==> src/rtl/uart_rx.sv <==
// ---------------------------------------------------------------------------
// uart_rx -- 8N1 UART receiver, LSB first, idle-high line.
//
// The asynchronous rx pin goes through a two-flop synchronizer. A falling
// edge seen in IDLE starts a frame. The start bit is confirmed at its
// mid-point. The eight data bits and the stop bit are then sampled exactly
// CLKS_PER_BIT cycles apart, so every sample lands near the middle of its bit.
//
// Ports
//   clk_3125KHz : the only clock; all logic is on its rising edge
//   reset       : synchronous, active-high reset
//   rx          : asynchronous serial input
//   rx_msg      : last correctly framed byte; held until the next good byte
//   rx_complete : one-cycle pulse in the cycle rx_msg has just been updated
//   frame_err   : one-cycle pulse when the stop bit was sampled low
//   rx_busy     : high whenever the receiver is not in IDLE
// ---------------------------------------------------------------------------
module uart_rx #(
  parameter int CLKS_PER_BIT = 27,
  parameter int HALF_BIT     = 13
) (
  input  logic       clk_3125KHz,
  input  logic       reset,
  input  logic       rx,
  output logic [7:0] rx_msg,
  output logic       rx_complete,
  output logic       frame_err,
  output logic       rx_busy
);

  localparam int CNT_W = (CLKS_PER_BIT > 1) ? $clog2(CLKS_PER_BIT) : 1;
  localparam logic [CNT_W-1:0] CNT_LAST = CNT_W'(CLKS_PER_BIT - 1);
  localparam logic [CNT_W-1:0] CNT_HALF = CNT_W'(HALF_BIT);

  typedef enum logic [2:0] {
    S_IDLE    = 3'd0,
    S_START   = 3'd1,
    S_DATA    = 3'd2,
    S_STOP    = 3'd3,
    S_CLEANUP = 3'd4,
    S_BREAK   = 3'd5
  } state_t;

  state_t           r_state,     w_state_next;
  logic [CNT_W-1:0] r_cnt,       w_cnt_next;
  logic [2:0]       r_bit_idx,   w_bit_idx_next;
  logic [7:0]       r_shift,     w_shift_next;
  logic [7:0]       r_msg,       w_msg_next;
  logic             r_complete,  w_complete_next;
  logic             r_frame_err, w_frame_err_next;
  logic             r_sync1,     r_sync2;

  // Synchronizer resets to the idle (high) level so that reset never
  // manufactures a start edge.
  always_ff @(posedge clk_3125KHz) begin
    if (reset) begin
      r_sync1 <= 1'b1;
      r_sync2 <= 1'b1;
    end else begin
      r_sync1 <= rx;
      r_sync2 <= r_sync1;
    end
  end

  always_ff @(posedge clk_3125KHz) begin
    if (reset) begin
      r_state     <= S_IDLE;
      r_cnt       <= '0;
      r_bit_idx   <= '0;
      r_shift     <= 8'h00;
      r_msg       <= 8'h00;
      r_complete  <= 1'b0;
      r_frame_err <= 1'b0;
    end else begin
      r_state     <= w_state_next;
      r_cnt       <= w_cnt_next;
      r_bit_idx   <= w_bit_idx_next;
      r_shift     <= w_shift_next;
      r_msg       <= w_msg_next;
      r_complete  <= w_complete_next;
      r_frame_err <= w_frame_err_next;
    end
  end

  always_comb begin
    w_state_next     = r_state;
    w_cnt_next       = r_cnt;
    w_bit_idx_next   = r_bit_idx;
    w_shift_next     = r_shift;
    w_msg_next       = r_msg;
    w_complete_next  = 1'b0;
    w_frame_err_next = 1'b0;

    case (r_state)
      S_IDLE: begin
        w_cnt_next     = '0;
        w_bit_idx_next = '0;
        if (!r_sync2) begin
          w_state_next = S_START;
        end
      end

      // A start bit that is no longer low at its mid-point was a glitch.
      S_START: begin
        if (r_cnt == CNT_HALF) begin
          w_cnt_next     = '0;
          w_bit_idx_next = '0;
          w_state_next   = r_sync2 ? S_IDLE : S_DATA;
        end else begin
          w_cnt_next = r_cnt + 1'b1;
        end
      end

      // The counter restarts at the start-bit mid-point, so each sample
      // taken at CNT_LAST falls a whole bit period later, mid-bit.
      S_DATA: begin
        if (r_cnt == CNT_LAST) begin
          w_cnt_next              = '0;
          w_shift_next[r_bit_idx] = r_sync2;
          if (r_bit_idx == 3'd7) begin
            w_bit_idx_next = '0;
            w_state_next   = S_STOP;
          end else begin
            w_bit_idx_next = r_bit_idx + 1'b1;
          end
        end else begin
          w_cnt_next = r_cnt + 1'b1;
        end
      end

      S_STOP: begin
        if (r_cnt == CNT_LAST) begin
          w_cnt_next = '0;
          if (r_sync2) begin
            w_msg_next      = r_shift;
            w_complete_next = 1'b1;
            w_state_next    = S_CLEANUP;
          end else begin
            w_frame_err_next = 1'b1;
            w_state_next     = S_BREAK;
          end
        end else begin
          w_cnt_next = r_cnt + 1'b1;
        end
      end

      // One cycle only, so a start bit that follows the stop bit with no
      // gap is still caught in IDLE.
      S_CLEANUP: begin
        w_state_next = S_IDLE;
      end

      // A line held low after a bad stop bit must not be re-framed.
      S_BREAK: begin
        if (r_sync2) begin
          w_state_next = S_IDLE;
        end
      end

      default: begin
        w_state_next = S_IDLE;
      end
    endcase
  end

  assign rx_msg      = r_msg;
  assign rx_complete = r_complete;
  assign frame_err   = r_frame_err;
  assign rx_busy     = (r_state != S_IDLE);

endmodule

==> config.mk <==
export PLATFORM = asap7
export DESIGN_NAME = uart_rx
export DESIGN_NICKNAME = d
export VERILOG_FILES = /design/src/rtl/uart_rx.sv
export SDC_FILE = /design/constraint.sdc
export NUM_CORES = 1
export LEC_CHECK = 0
export ABC_AREA = 1
export BUFFER_PORTS_ARGS = -buffer_cell BUFx2_ASAP7_75t_R
export CAP_MARGIN = 10
export CORE_MARGIN = 1
export CORE_UTILIZATION = 49
export CORNER = BC
export DETAILED_ROUTE_END_ITERATION = 12
export HOLD_SLACK_MARGIN = 12.0
export PLACE_DENSITY_LB_ADDON = 0.05
export SYNTH_ARGS = -nofsm -noshare
export SYNTH_HDL_FRONTEND = slang
export SYNTH_SLANG_ARGS = --single-unit
==> constraint.sdc <==
# times in ps, capacitances in fF
create_clock -name clk_3125KHz -period 183 [get_ports clk_3125KHz]
set_input_delay 27.45 -clock clk_3125KHz [delete_from_list [all_inputs] [get_ports clk_3125KHz]]
set_output_delay 27.45 -clock clk_3125KHz [all_outputs]
set_load 10 [all_outputs]
==> results by group, run 1 <==
Logic synthesis
  – Cell accounting for the most synthesized area: DFFHQNx1
  – Yosys reg bits: 31
  – Syn_nets: 223
  – Top cell type's share of synthesized area: 0.318
  – Post-synthesis cell type count: 28
  – Synthesized cell area: 28.5 µm²
  – Cells after synthesis: between 200 and 250
  – Ys Warns: 1
  – Synth top area cells: DFFHQNx1, OAI21x1, NAND3x1, AOI21x1, NOR2x2
  – Post-synthesis sequential area ratio: 0.318
  – Syn avg cell area: ~0.13 µm²

Placement
  – # placed instances: 302
  – RePlAce Congestion: a little under 0.6
  – I/O Buffers: 13
  – Dpl hpwl: 365 µm

Global routing
  – Vias in the first global route: 1,706
  – First-pass GRT wire length: 740 µm
  – Total GRT Usage: 0.0643
  – Remaining Overflow, GRT: 0
  – Pin count of the biggest net entering global routing: 18

Route
  – Post-Route WL: 433 µm
  – DR iter-0 viols: 17
  – DR WL/cell: 1.39 µm
  – TritonRoute pass-1 iters: 3
  – Drt drc: 0
  – Routed via count: 1,787
  – Antenna Nets Post-Route: 0
  – Via density: 5.73

Floorplanning
  – Die W: between 9 and 10 µm
  – IO Count: 14
  – Initial cell density of the core: 0.516
  – Core area: ~55 µm²
  – # rows: 27
  – Die Y: 9.62 µm
  – Area of the die: 92.6 µm²

Min path
  – Hold Crit Start: rx
  – Worst Hold Class: input port to register

STA
  – Least-Margin Pin Slew: 61.9 ps
  – Fin crit share: 0.968
  – Max-slew violation count: 0
  – Final setup vio count: 0
  – Setup tns final: 0 ps
  – Peak Freq: 5640 MHz
  – Fin Clk Skew: 2.74 ps
  – Slew headroom: 0.806
  – Final min period: about 180 ps
  – Unrepaired setup endpoints after global routing: false
  – Final Hold Viols: 0

Setup path
  – CP required: 156 ps
  – Worst-path fanout max: 5
  – Worst Reg-to-Reg Cells: 7
  – CP bufs+invs: 2
  – Worst reg2reg endpoint: rx_msg[0]$_SDFFE_PP0P_
  – CP endpoint: rx_busy
  – Element type at the critical path start: register
  – Worst Setup SP: r_state[1]$_SDFFE_PP0P_
  – Crit path max-delay family: buffers and inverters
  – WP data arrival: 150 ps
  – R2r setup slk: 8 ps
  – Setup CP Type: register to output port
  – Most used cell, CP: BUFx3
  – Worst path depth: 4
  – Crit path cell chain: BUFx3, AND2x2, NAND2x1, BUFx3
  – Worst path slowest cell: DFFHQNx1
  – CP max stage delay: 41 ps
  – Reg2reg start: r_cnt[3]$_SDFFE_PP0P_
  – Setup crit end kind: output port

Pwr
  – Power Density: 16,400 nW/µm²
  – Worst VDD drop: 4.44 mV
  – Leakage: 22.0 nW

Clocking
  – Root Buffer: BUFx2
  – CTS tree: done
  – Cts bufs inserted: 5
  – Reg clk slew, reported paths: 23 ps
  – Htree depth: 2
  – Max Root-Sink Buffers: 2
  – Skew-Pair Late Insertion Delay: ~37 ps
  – Clock sink count: 31

Final layout
  – Area Growth Syn to Fin: 16.8%
  – Footprint of the multi-input gates: 16.8 µm²
  – Commonest non-fill, non-tap cell in the layout: INVx1
  – Most frequent cells in the layout: INVx1, DFFHQNx1, OAI21x1
  – N_diodes: 0
  – Final non-filler cell total: 312
  – Share of layout cells above drive strength 1: 0.349
  – Fillers: between 200 and 300
  – Seq. cell area: 9.05 µm²
  – Nets: 260

Run
  – Max Cap Viol: 0

Status
  – Status: finished, final reports clean
==> routing by layer <==
metal / routed length [µm] / part of all wire / vias up / track usage
M4: 29 / 0.067 / 9 / 0.0233
M7: 0 / 0 / - / 0
M2: 188 / 0.43 / 948 / 0.149
M3: 207 / 0.48 / 64 / 0.124
M1: - / - / 766 / -
M5: 7 / 0.016 / 0 / 0.0162
M6: 0 / 0 / 0 / 0
==> Yosys cell counts <==
cell type  number
AND2x2         12
AND2x4          1
AND3x1          2
AND3x2          1
AND4x1          1
AO21x1          7
AOI211x1        1
AOI21x1        18
BUFx12f         1
BUFx2           5
BUFx3           2
DFFHQNx1       31
INVx1          31
INVx2           5
INVx3           1
INVx4           1
NAND2x1        16
NAND2x2         2
NAND3x1        14
NAND3x2         2
NOR2x1         17
NOR2x2         13
NOR3x1          4
OA21x2          1
OAI21x1        26
OR2x2           1
OR4x1           1
XOR2x2          3
==> worst min path at each step <==
| stage | endpoint | depth (start not counted) |
|---|---|---|
| floorplan | r_sync2$_SDFF_PP1_ | 1 |
| global placement | r_sync2$_SDFF_PP1_ | 1 |
| detailed placement | r_sync2$_SDFF_PP1_ | 1 |
| CTS | r_sync1$_SDFF_PP1_ | 3 |
| global route | r_sync1$_SDFF_PP1_ | 3 |
| finish | r_sync1$_SDFF_PP1_ | 3 |
==> flip-flops by register name, indices dropped and copies added (netlist names) <==
signal	cells
r_shift	8
rx_msg	8
r_cnt	5
r_bit_idx	3
r_state	3
frame_err	1
r_sync1	1
r_sync2	1
rx_complete	1
==> kinds of logic after synthesis <==
family                    Yosys count  synth area share
AOI/OAI and AO/OA                  53             0.212
and+or+nand+nor                    87             0.362
buffers and inverters              46            0.0917
xor gates and xnor gates            3            0.0169
DFF                                31             0.318
==> worst register-to-register path: stages, from the launching register on <==
cell      delay [ps]
DFFHQNx1          52
NOR2x2            16
INVx3             10
NOR2x2            11
NAND2x2           13
NOR2x2            26
AND2x2            32
NOR2x2             8
==> repair_timing <==
item	CTS	global route
setup buffers	0	1
endpoints found under the setup margin	1	1
hold buffers	1	0
hold endpoints to repair	1	0
resized for setup	1	1
==> where the power goes <==
| group | internal, mW | switching (mW) |
|---|---|---|
| logic | 0.0337 | 0.0631 |
| clock network | 0.0896 | 0.0945 |
| registers | 0.259 | 0.00398 |
==> stage by stage <==
stage,instance area (µm²),utilization,hold WS [ps],setup slack [ps],total power [mW]
6_report,33.2,0.603,14.2,5.83,0.544
5_1_grt,33.2,0.603,12.2,0.0540,0.559
4_1_cts,33.1,0.601,13.6,4.46,0.546
3_5_place_dp,32.3,0.585,31.4,4.79,0.369
3_3_place_gp,32.3,0.585,31.3,8.21,0.368
2_1_floorplan,28.5,-,30.4,0.887,0.350
==> cell type report <==
type	instances	share of cell area
inverters	38	0.0544
multi-input cells	143	0.506
repair buffers	38	0.0961
well taps	54	0.0474
flip-flops and latches	31	0.272
clock inverters	1	0.00219
clock buffers	7	0.0215
No activity file was read; power rests on OpenSTA's default activity.
==> run 2, diff against run 1 <==
--- a/config.mk
+++ b/config.mk
@@ -14,6 +14,7 @@
 export DETAILED_ROUTE_END_ITERATION = 12
 export HOLD_SLACK_MARGIN = 12.0
 export PLACE_DENSITY_LB_ADDON = 0.05
+export SLEW_MARGIN = 20
 export SYNTH_ARGS = -nofsm -noshare
 export SYNTH_HDL_FRONTEND = slang
 export SYNTH_SLANG_ARGS = --single-unit
==> constraint.sdc (replaced) <==
# times in ps, capacitances in fF
create_clock -name clk_3125KHz -period 183 [get_ports clk_3125KHz]
set_input_delay 18.3 -clock clk_3125KHz [delete_from_list [all_inputs] [get_ports clk_3125KHz]]
set_output_delay 18.3 -clock clk_3125KHz [all_outputs]
set_load 1 [all_outputs]
==> run 2 against run 1 <==
Sequential power is essentially flat. Via count is 0.17% higher. Worst setup slack better by 2.6 ps. Sequential share of layout area shrank 0.11 points. Power down 1.0%. Clock skew about the same. First-iteration DRC count unchanged. Largest cell class unchanged. Sequential cell count stayed put. Critical path depth up 3. Worst hold slack better by 3.3 ps.
==> results by group, run 2 (synthesized netlist as in run 1, its figures left out) <==
STA
  – Final min period: 175 ps
  – Final Hold Viols: 0
  – Unrepaired setup endpoints after global routing: false
  – Final setup vio count: 0
  – Peak Freq: 5730 MHz
  – Max-slew violation count: 0
  – Fin crit share: 0.954
  – Slew headroom: 0.806
  – Fin Clk Skew: 2.75 ps
  – Least-Margin Pin Slew: slightly above 60 ps
  – Setup tns final: 0 ps

Placement
  – Area after DPL: 32.3 µm²
  – RePlAce Congestion: 0.581
  – Dpl hpwl: 365 µm
  – I/O Buffers: 13
  – # placed instances: 302

Final layout
  – Area Growth Syn to Fin: 17.2%
  – Nets: roughly 260
  – Seq. cell area: 9.05 µm²
  – Fillers: between 200 and 300
  – Footprint of the multi-input gates: 16.8 µm²
  – Most frequent cells in the layout: INVx1, DFFHQNx1, OAI21x1
  – N_diodes: 0
  – Share of layout cells above drive strength 1: 0.354
  – Fin area: about 33 µm²
  – Final non-filler cell total: between 300 and 400
  – Commonest non-fill, non-tap cell in the layout: INVx1

Clocking
  – Htree depth: 2
  – Root Buffer: BUFx2
  – Reg clk slew, reported paths: 22 ps
  – Clock sink count: 31
  – Skew-Pair Late Insertion Delay: 37 ps
  – Max Root-Sink Buffers: 2
  – Cts bufs inserted: 5
  – CTS tree: done

Run
  – Max Cap Viol: 0

Min path
  – Hold Path Depth: 4
  – Hold Crit Start: rx
  – Worst Hold Class: input port to register

Route
  – DR iter-0 viols: 17
  – Routed via count: 1,790
  – DR WL/cell: 1.39 µm
  – Wire length on M4: 30 µm
  – Via density: 5.70
  – TritonRoute pass-1 iters: 3
  – Routed M2 length: 189 µm
  – M3 routed WL: ~210 µm
  – Post-Route WL: 436 µm
  – Drt drc: 0
  – Antenna Nets Post-Route: 0

Setup path
  – Crit path max-delay family: simple AND/OR/NAND/NOR gates
  – CP bufs+invs: 1
  – CP required: 213 ps
  – Worst path slowest cell: DFFHQNx1
  – CP max stage delay: 52 ps
  – Crit path cell chain: NOR2x2, INVx3, NOR2x2, NAND2x2, NOR2x2, AND2x2, NOR2x2
  – Worst path depth: 7
  – Reg2reg start: r_cnt[3]$_SDFFE_PP0P_
  – CP endpoint: rx_msg[0]$_SDFFE_PP0P_
  – Worst reg2reg endpoint: rx_msg[0]$_SDFFE_PP0P_
  – Element type at the critical path start: register
  – Setup crit end kind: register
  – WP data arrival: 204 ps
  – Worst-path fanout max: 17
  – Worst Setup SP: r_cnt[3]$_SDFFE_PP0P_
  – Setup CP Type: register to register
  – Most used cell, CP: NOR2x2
  – R2r setup slk: 8 ps
  – Worst Reg-to-Reg Cells: 7

Global routing
  – First-pass GRT wire length: around 740 µm
  – Remaining Overflow, GRT: 0
  – Vias in the first global route: 1,714
  – Pin count of the biggest net entering global routing: 18
  – Total GRT Usage: 0.0647

Pwr
  – Leakage: 22.1 nW
  – Worst VDD drop: between 4 and 5 mV
  – Power Density: 16,100 nW/µm²

Floorplanning
  – Initial cell density of the core: 0.516
  – IO Count: 14
  – Area of the die: 92.6 µm²
  – Core area: 55.1 µm²
  – Die W: 9.62 µm
  – Die Y: 9.62 µm
  – # rows: 27

Status
  – Status: finished, final reports clean
## run 2: final cells by class
cell class	count	area share
clock buffers	7	0.0214
repair buffers	40	0.0997
multi-input cells	143	0.504
inverters	38	0.0542
flip-flops and latches	31	0.271
well taps	54	0.0472
clock inverters	1	0.00219
## run 2: worst min path at each step
stage / end / slack (ps)
4_1_cts: r_sync1$_SDFF_PP1_ / 16
3_3_place_gp: r_sync2$_SDFF_PP1_ / 31
2_1_floorplan: r_sync1$_SDFF_PP1_ / 23
5_1_grt: r_sync1$_SDFF_PP1_ / 16
6_report: r_sync1$_SDFF_PP1_ / 18
3_5_place_dp: r_sync2$_SDFF_PP1_ / 31
## run 2: worst register-to-register path, delay by kind of cell (launching register included)
family | cells | stage delay [ps]
simple gates | 6 | 106
buf+inv | 1 | 10
flops | 1 | 52
## run 2: repair_timing
| item | in CTS | in global routing |
|---|---|---|
| hold endpoints to repair | 4 | 0 |
| setup buffers | 0 | 1 |
| endpoints found under the setup margin | 0 | 1 |
| hold buffers | 3 | 0 |
| resized for setup | 0 | 1 |
## run 2: stage by stage
stage               hold slack, ps   util  power (mW)  setup slack [ps]
floorplan                     22.9      -       0.345             0.923
global placement              31.3  0.585       0.363              8.21
detailed placement            31.4  0.585       0.363              4.79
CTS                           16.3  0.603       0.541              6.49
global route                  15.8  0.605       0.553              2.07
finish                        17.5  0.605       0.538              8.48
## run 2: layer usage
metal,up-vias,track usage,share of wire
M1,770,-,-
M2,950,0.149,0.43
M3,61,0.125,0.48
M4,9,0.0233,0.069
M5,0,0.0162,0.016
M6,0,0,0
M7,-,0,0
## run 2: power breakdown
part,internal (mW),leakage [nW],switching (mW),total (mW)
clock,0.0896,0.582,0.0945,0.184
combinational,0.0336,16.4,0.0576,0.0913
sequential,0.259,5.10,0.00398,0.263
==> run 3, diff against run 2 <==
--- a/config.mk
+++ b/config.mk
@@ -6,7 +6,7 @@
 export NUM_CORES = 1
 export LEC_CHECK = 0
 export ABC_AREA = 1
-export BUFFER_PORTS_ARGS = -buffer_cell BUFx2_ASAP7_75t_R
+export BUFFER_PORTS_ARGS = -buffer_cell BUFx4_ASAP7_75t_R
 export CAP_MARGIN = 10
 export CORE_MARGIN = 1
 export CORE_UTILIZATION = 49
==> run 3 against run 2 <==
First-iteration DRC count down 5.9%. Combinational power up 2.6%. Critical path type unchanged. Clock power about the same. Fmax up 0.77%. Worst hold slack better by 5.0 ps. Non-clock buffer count up 2. Global-route usage up 0.16 points. Core utilization up 1.2 points. Sequential cell count unchanged. Cell area up 2.1%. Power up 0.54%. Clock skew up 0.75 ps. Largest power group unchanged.
==> results by group, run 3 (synthesized netlist as in run 1, its figures left out) <==
Status
  – Status: finished, final reports clean

Floorplanning
  – Initial cell density of the core: 0.516
  – Die Y: 9.62 µm
  – Core area: 55.1 µm²
  – IO Count: 14
  – Area of the die: 92.6 µm²
  – # rows: 27
  – Die W: 9.62 µm

Setup path
  – WP data arrival: 203 ps
  – Worst reg2reg endpoint: rx_msg[3]$_SDFFE_PP0P_
  – R2r setup slk: between 9 and 10 ps
  – Setup crit end kind: register
  – Worst Setup SP: r_cnt[2]$_SDFFE_PP0P_
  – Reg2reg start: r_cnt[2]$_SDFFE_PP0P_
  – Worst Reg-to-Reg Cells: 8
  – CP required: 213 ps
  – Element type at the critical path start: register
  – Worst-path fanout max: 17
  – Setup CP Type: register to register

Route
  – DR iter-0 viols: 16
  – Routed via count: ~1,800
  – Via density: 5.69
  – Drt drc: 0
  – Antenna Nets Post-Route: 0
  – DR WL/cell: about 1.4 µm
  – TritonRoute pass-1 iters: 4
  – Post-Route WL: ~450 µm

STA
  – Hold slack final: 22.5 ps
  – Final Hold Viols: 0
  – Fin Clk Skew: 3.50 ps
  – Setup tns final: 0 ps
  – Peak Freq: 5770 MHz
  – Fin crit share: 0.946
  – Least-Margin Pin Slew: 60.4 ps
  – Final setup vio count: 0
  – Unrepaired setup endpoints after global routing: false
  – Slew headroom: 0.811
  – Max-slew violation count: 0
  – Final min period: roughly 170 ps

Placement
  – # placed instances: 303
  – I/O Buffers: 13
  – Dpl hpwl: 370 µm
  – RePlAce Congestion: 0.568

Pwr
  – Worst VDD drop: between 3 and 4 mV
  – Cell internal pwr: 0.384 mW
  – Clk pwr share: 0.341
  – Sequential power share: 0.486
  – Pwr Total: between 0.5 and 0.6 mW
  – Power Density: between 15,000 and 20,000 nW/µm²
  – Net Sw Frac: 0.291
  – Combinational share of power: 0.173
  – P_sw: 0.157 mW
  – Leakage: 22.9 nW

Global routing
  – First-pass GRT wire length: 771 µm
  – Vias in the first global route: 1,752
  – Remaining Overflow, GRT: 0
  – Pin count of the biggest net entering global routing: 18
  – Total GRT Usage: 0.0662

Clocking
  – CTS tree: done
  – Skew-Pair Late Insertion Delay: 38 ps
  – Clock sink count: 31
  – Reg clk slew, reported paths: 22 ps
  – Root Buffer: BUFx2
  – Htree depth: 2
  – Max Root-Sink Buffers: 2
  – Cts bufs inserted: 5

Final layout
  – Final design utilization: 0.618
  – Final non-filler cell total: 316
  – Share of layout cells above drive strength 1: 0.363
  – N_diodes: 0
  – Area Growth Syn to Fin: 19.6%
  – Nets: ~260
  – Commonest non-fill, non-tap cell in the layout: INVx1
  – Most frequent cells in the layout: INVx1, DFFHQNx1, OAI21x1
  – Fillers: 294

Run
  – Max Cap Viol: 0

Min path
  – Hold Crit Start: rx
  – Worst Hold Class: input port to register
  – Hold Path End: r_sync1$_SDFF_PP1_
  – Hold Path Depth: 4
-- run 3: cell count changes in the layout (fill, tap and decap cells not counted) --
| cell | delta |
|---|---|
| BUFx3 | +2 |
| NOR3x1 | -1 |
| BUFx2 | -13 |
| BUFx4 | +13 |
| NOR3x2 | +1 |
-- run 3: per-stage QoR --
step                      area [µm²]  setup slack (ps)
final                           34.0              9.81
after global routing            34.0              2.23
after CTS                       33.7              3.82
after detailed placement        32.7              3.79
after global placement          32.7              6.58
after floorplan                 28.5             0.923
-- run 3: routing by layer --
| layer | vias to the layer above | routed length, µm | global-route usage |
|---|---|---|---|
| M1 | 773 | - | - |
| M3 | 48 | 216 | 0.125 |
| M7 | - | 0 | 0 |
| M6 | 0 | 0 | 0 |
| M5 | 0 | 8 | 0.0214 |
| M4 | 12 | 27 | 0.0187 |
| M2 | 965 | 195 | 0.158 |
-- run 3: worst max-delay path by stage --
stage | slack [ps] | end | cells past startpoint
2_1_floorplan | 0.9 | rx_msg[1]$_SDFFE_PP0P_ | 7
3_3_place_gp | 7 | rx_msg[3]$_SDFFE_PP0P_ | 8
3_5_place_dp | 4 | rx_msg[1]$_SDFFE_PP0P_ | 8
4_1_cts | 4 | r_bit_idx[2]$_SDFFE_PP0P_ | 7
5_1_grt | 2 | rx_msg[3]$_SDFFE_PP0P_ | 8
6_report | 10 | rx_msg[3]$_SDFFE_PP0P_ | 8
-- run 3: repair_timing --
item | CTS | global route
hold endpoints to repair | 2 | 0
resized for setup | 0 | 2
setup buffers | 0 | 2
hold buffers | 3 | 0
endpoints found under the setup margin | 0 | 8
-- run 3: power groups by stage --
stage	Clock, mW	Combinational [mW]	Sequential (mW)
2_1_floorplan	0	0.0695	0.275
3_5_place_dp	0	0.0918	0.273
3_3_place_gp	0	0.0911	0.273
4_1_cts	0.188	0.0935	0.263
6_report	0.185	0.0937	0.263
5_1_grt	0.194	0.0978	0.263
-- run 3: cell type report --
class	instances	area (µm²)	share of cell area
clock buffer	7	0.714	0.0210
sequential	31	9.05	0.266
multi-input combinational	143	16.9	0.498
clock inverter	1	0.0729	0.00214
timing repair buffer	42	3.88	0.114
inverter	38	1.81	0.0531
tap	54	1.57	0.0463
-- run 3: critical path, cell delays in order (launching register included) --
cell	delay [ps]
DFFHQNx1	48
INVx4	10
NOR2x2	10
INVx3	9
NOR2x2	11
NAND2x2	12
NOR2x2	26
AND2x2	29
NOR2x2	7
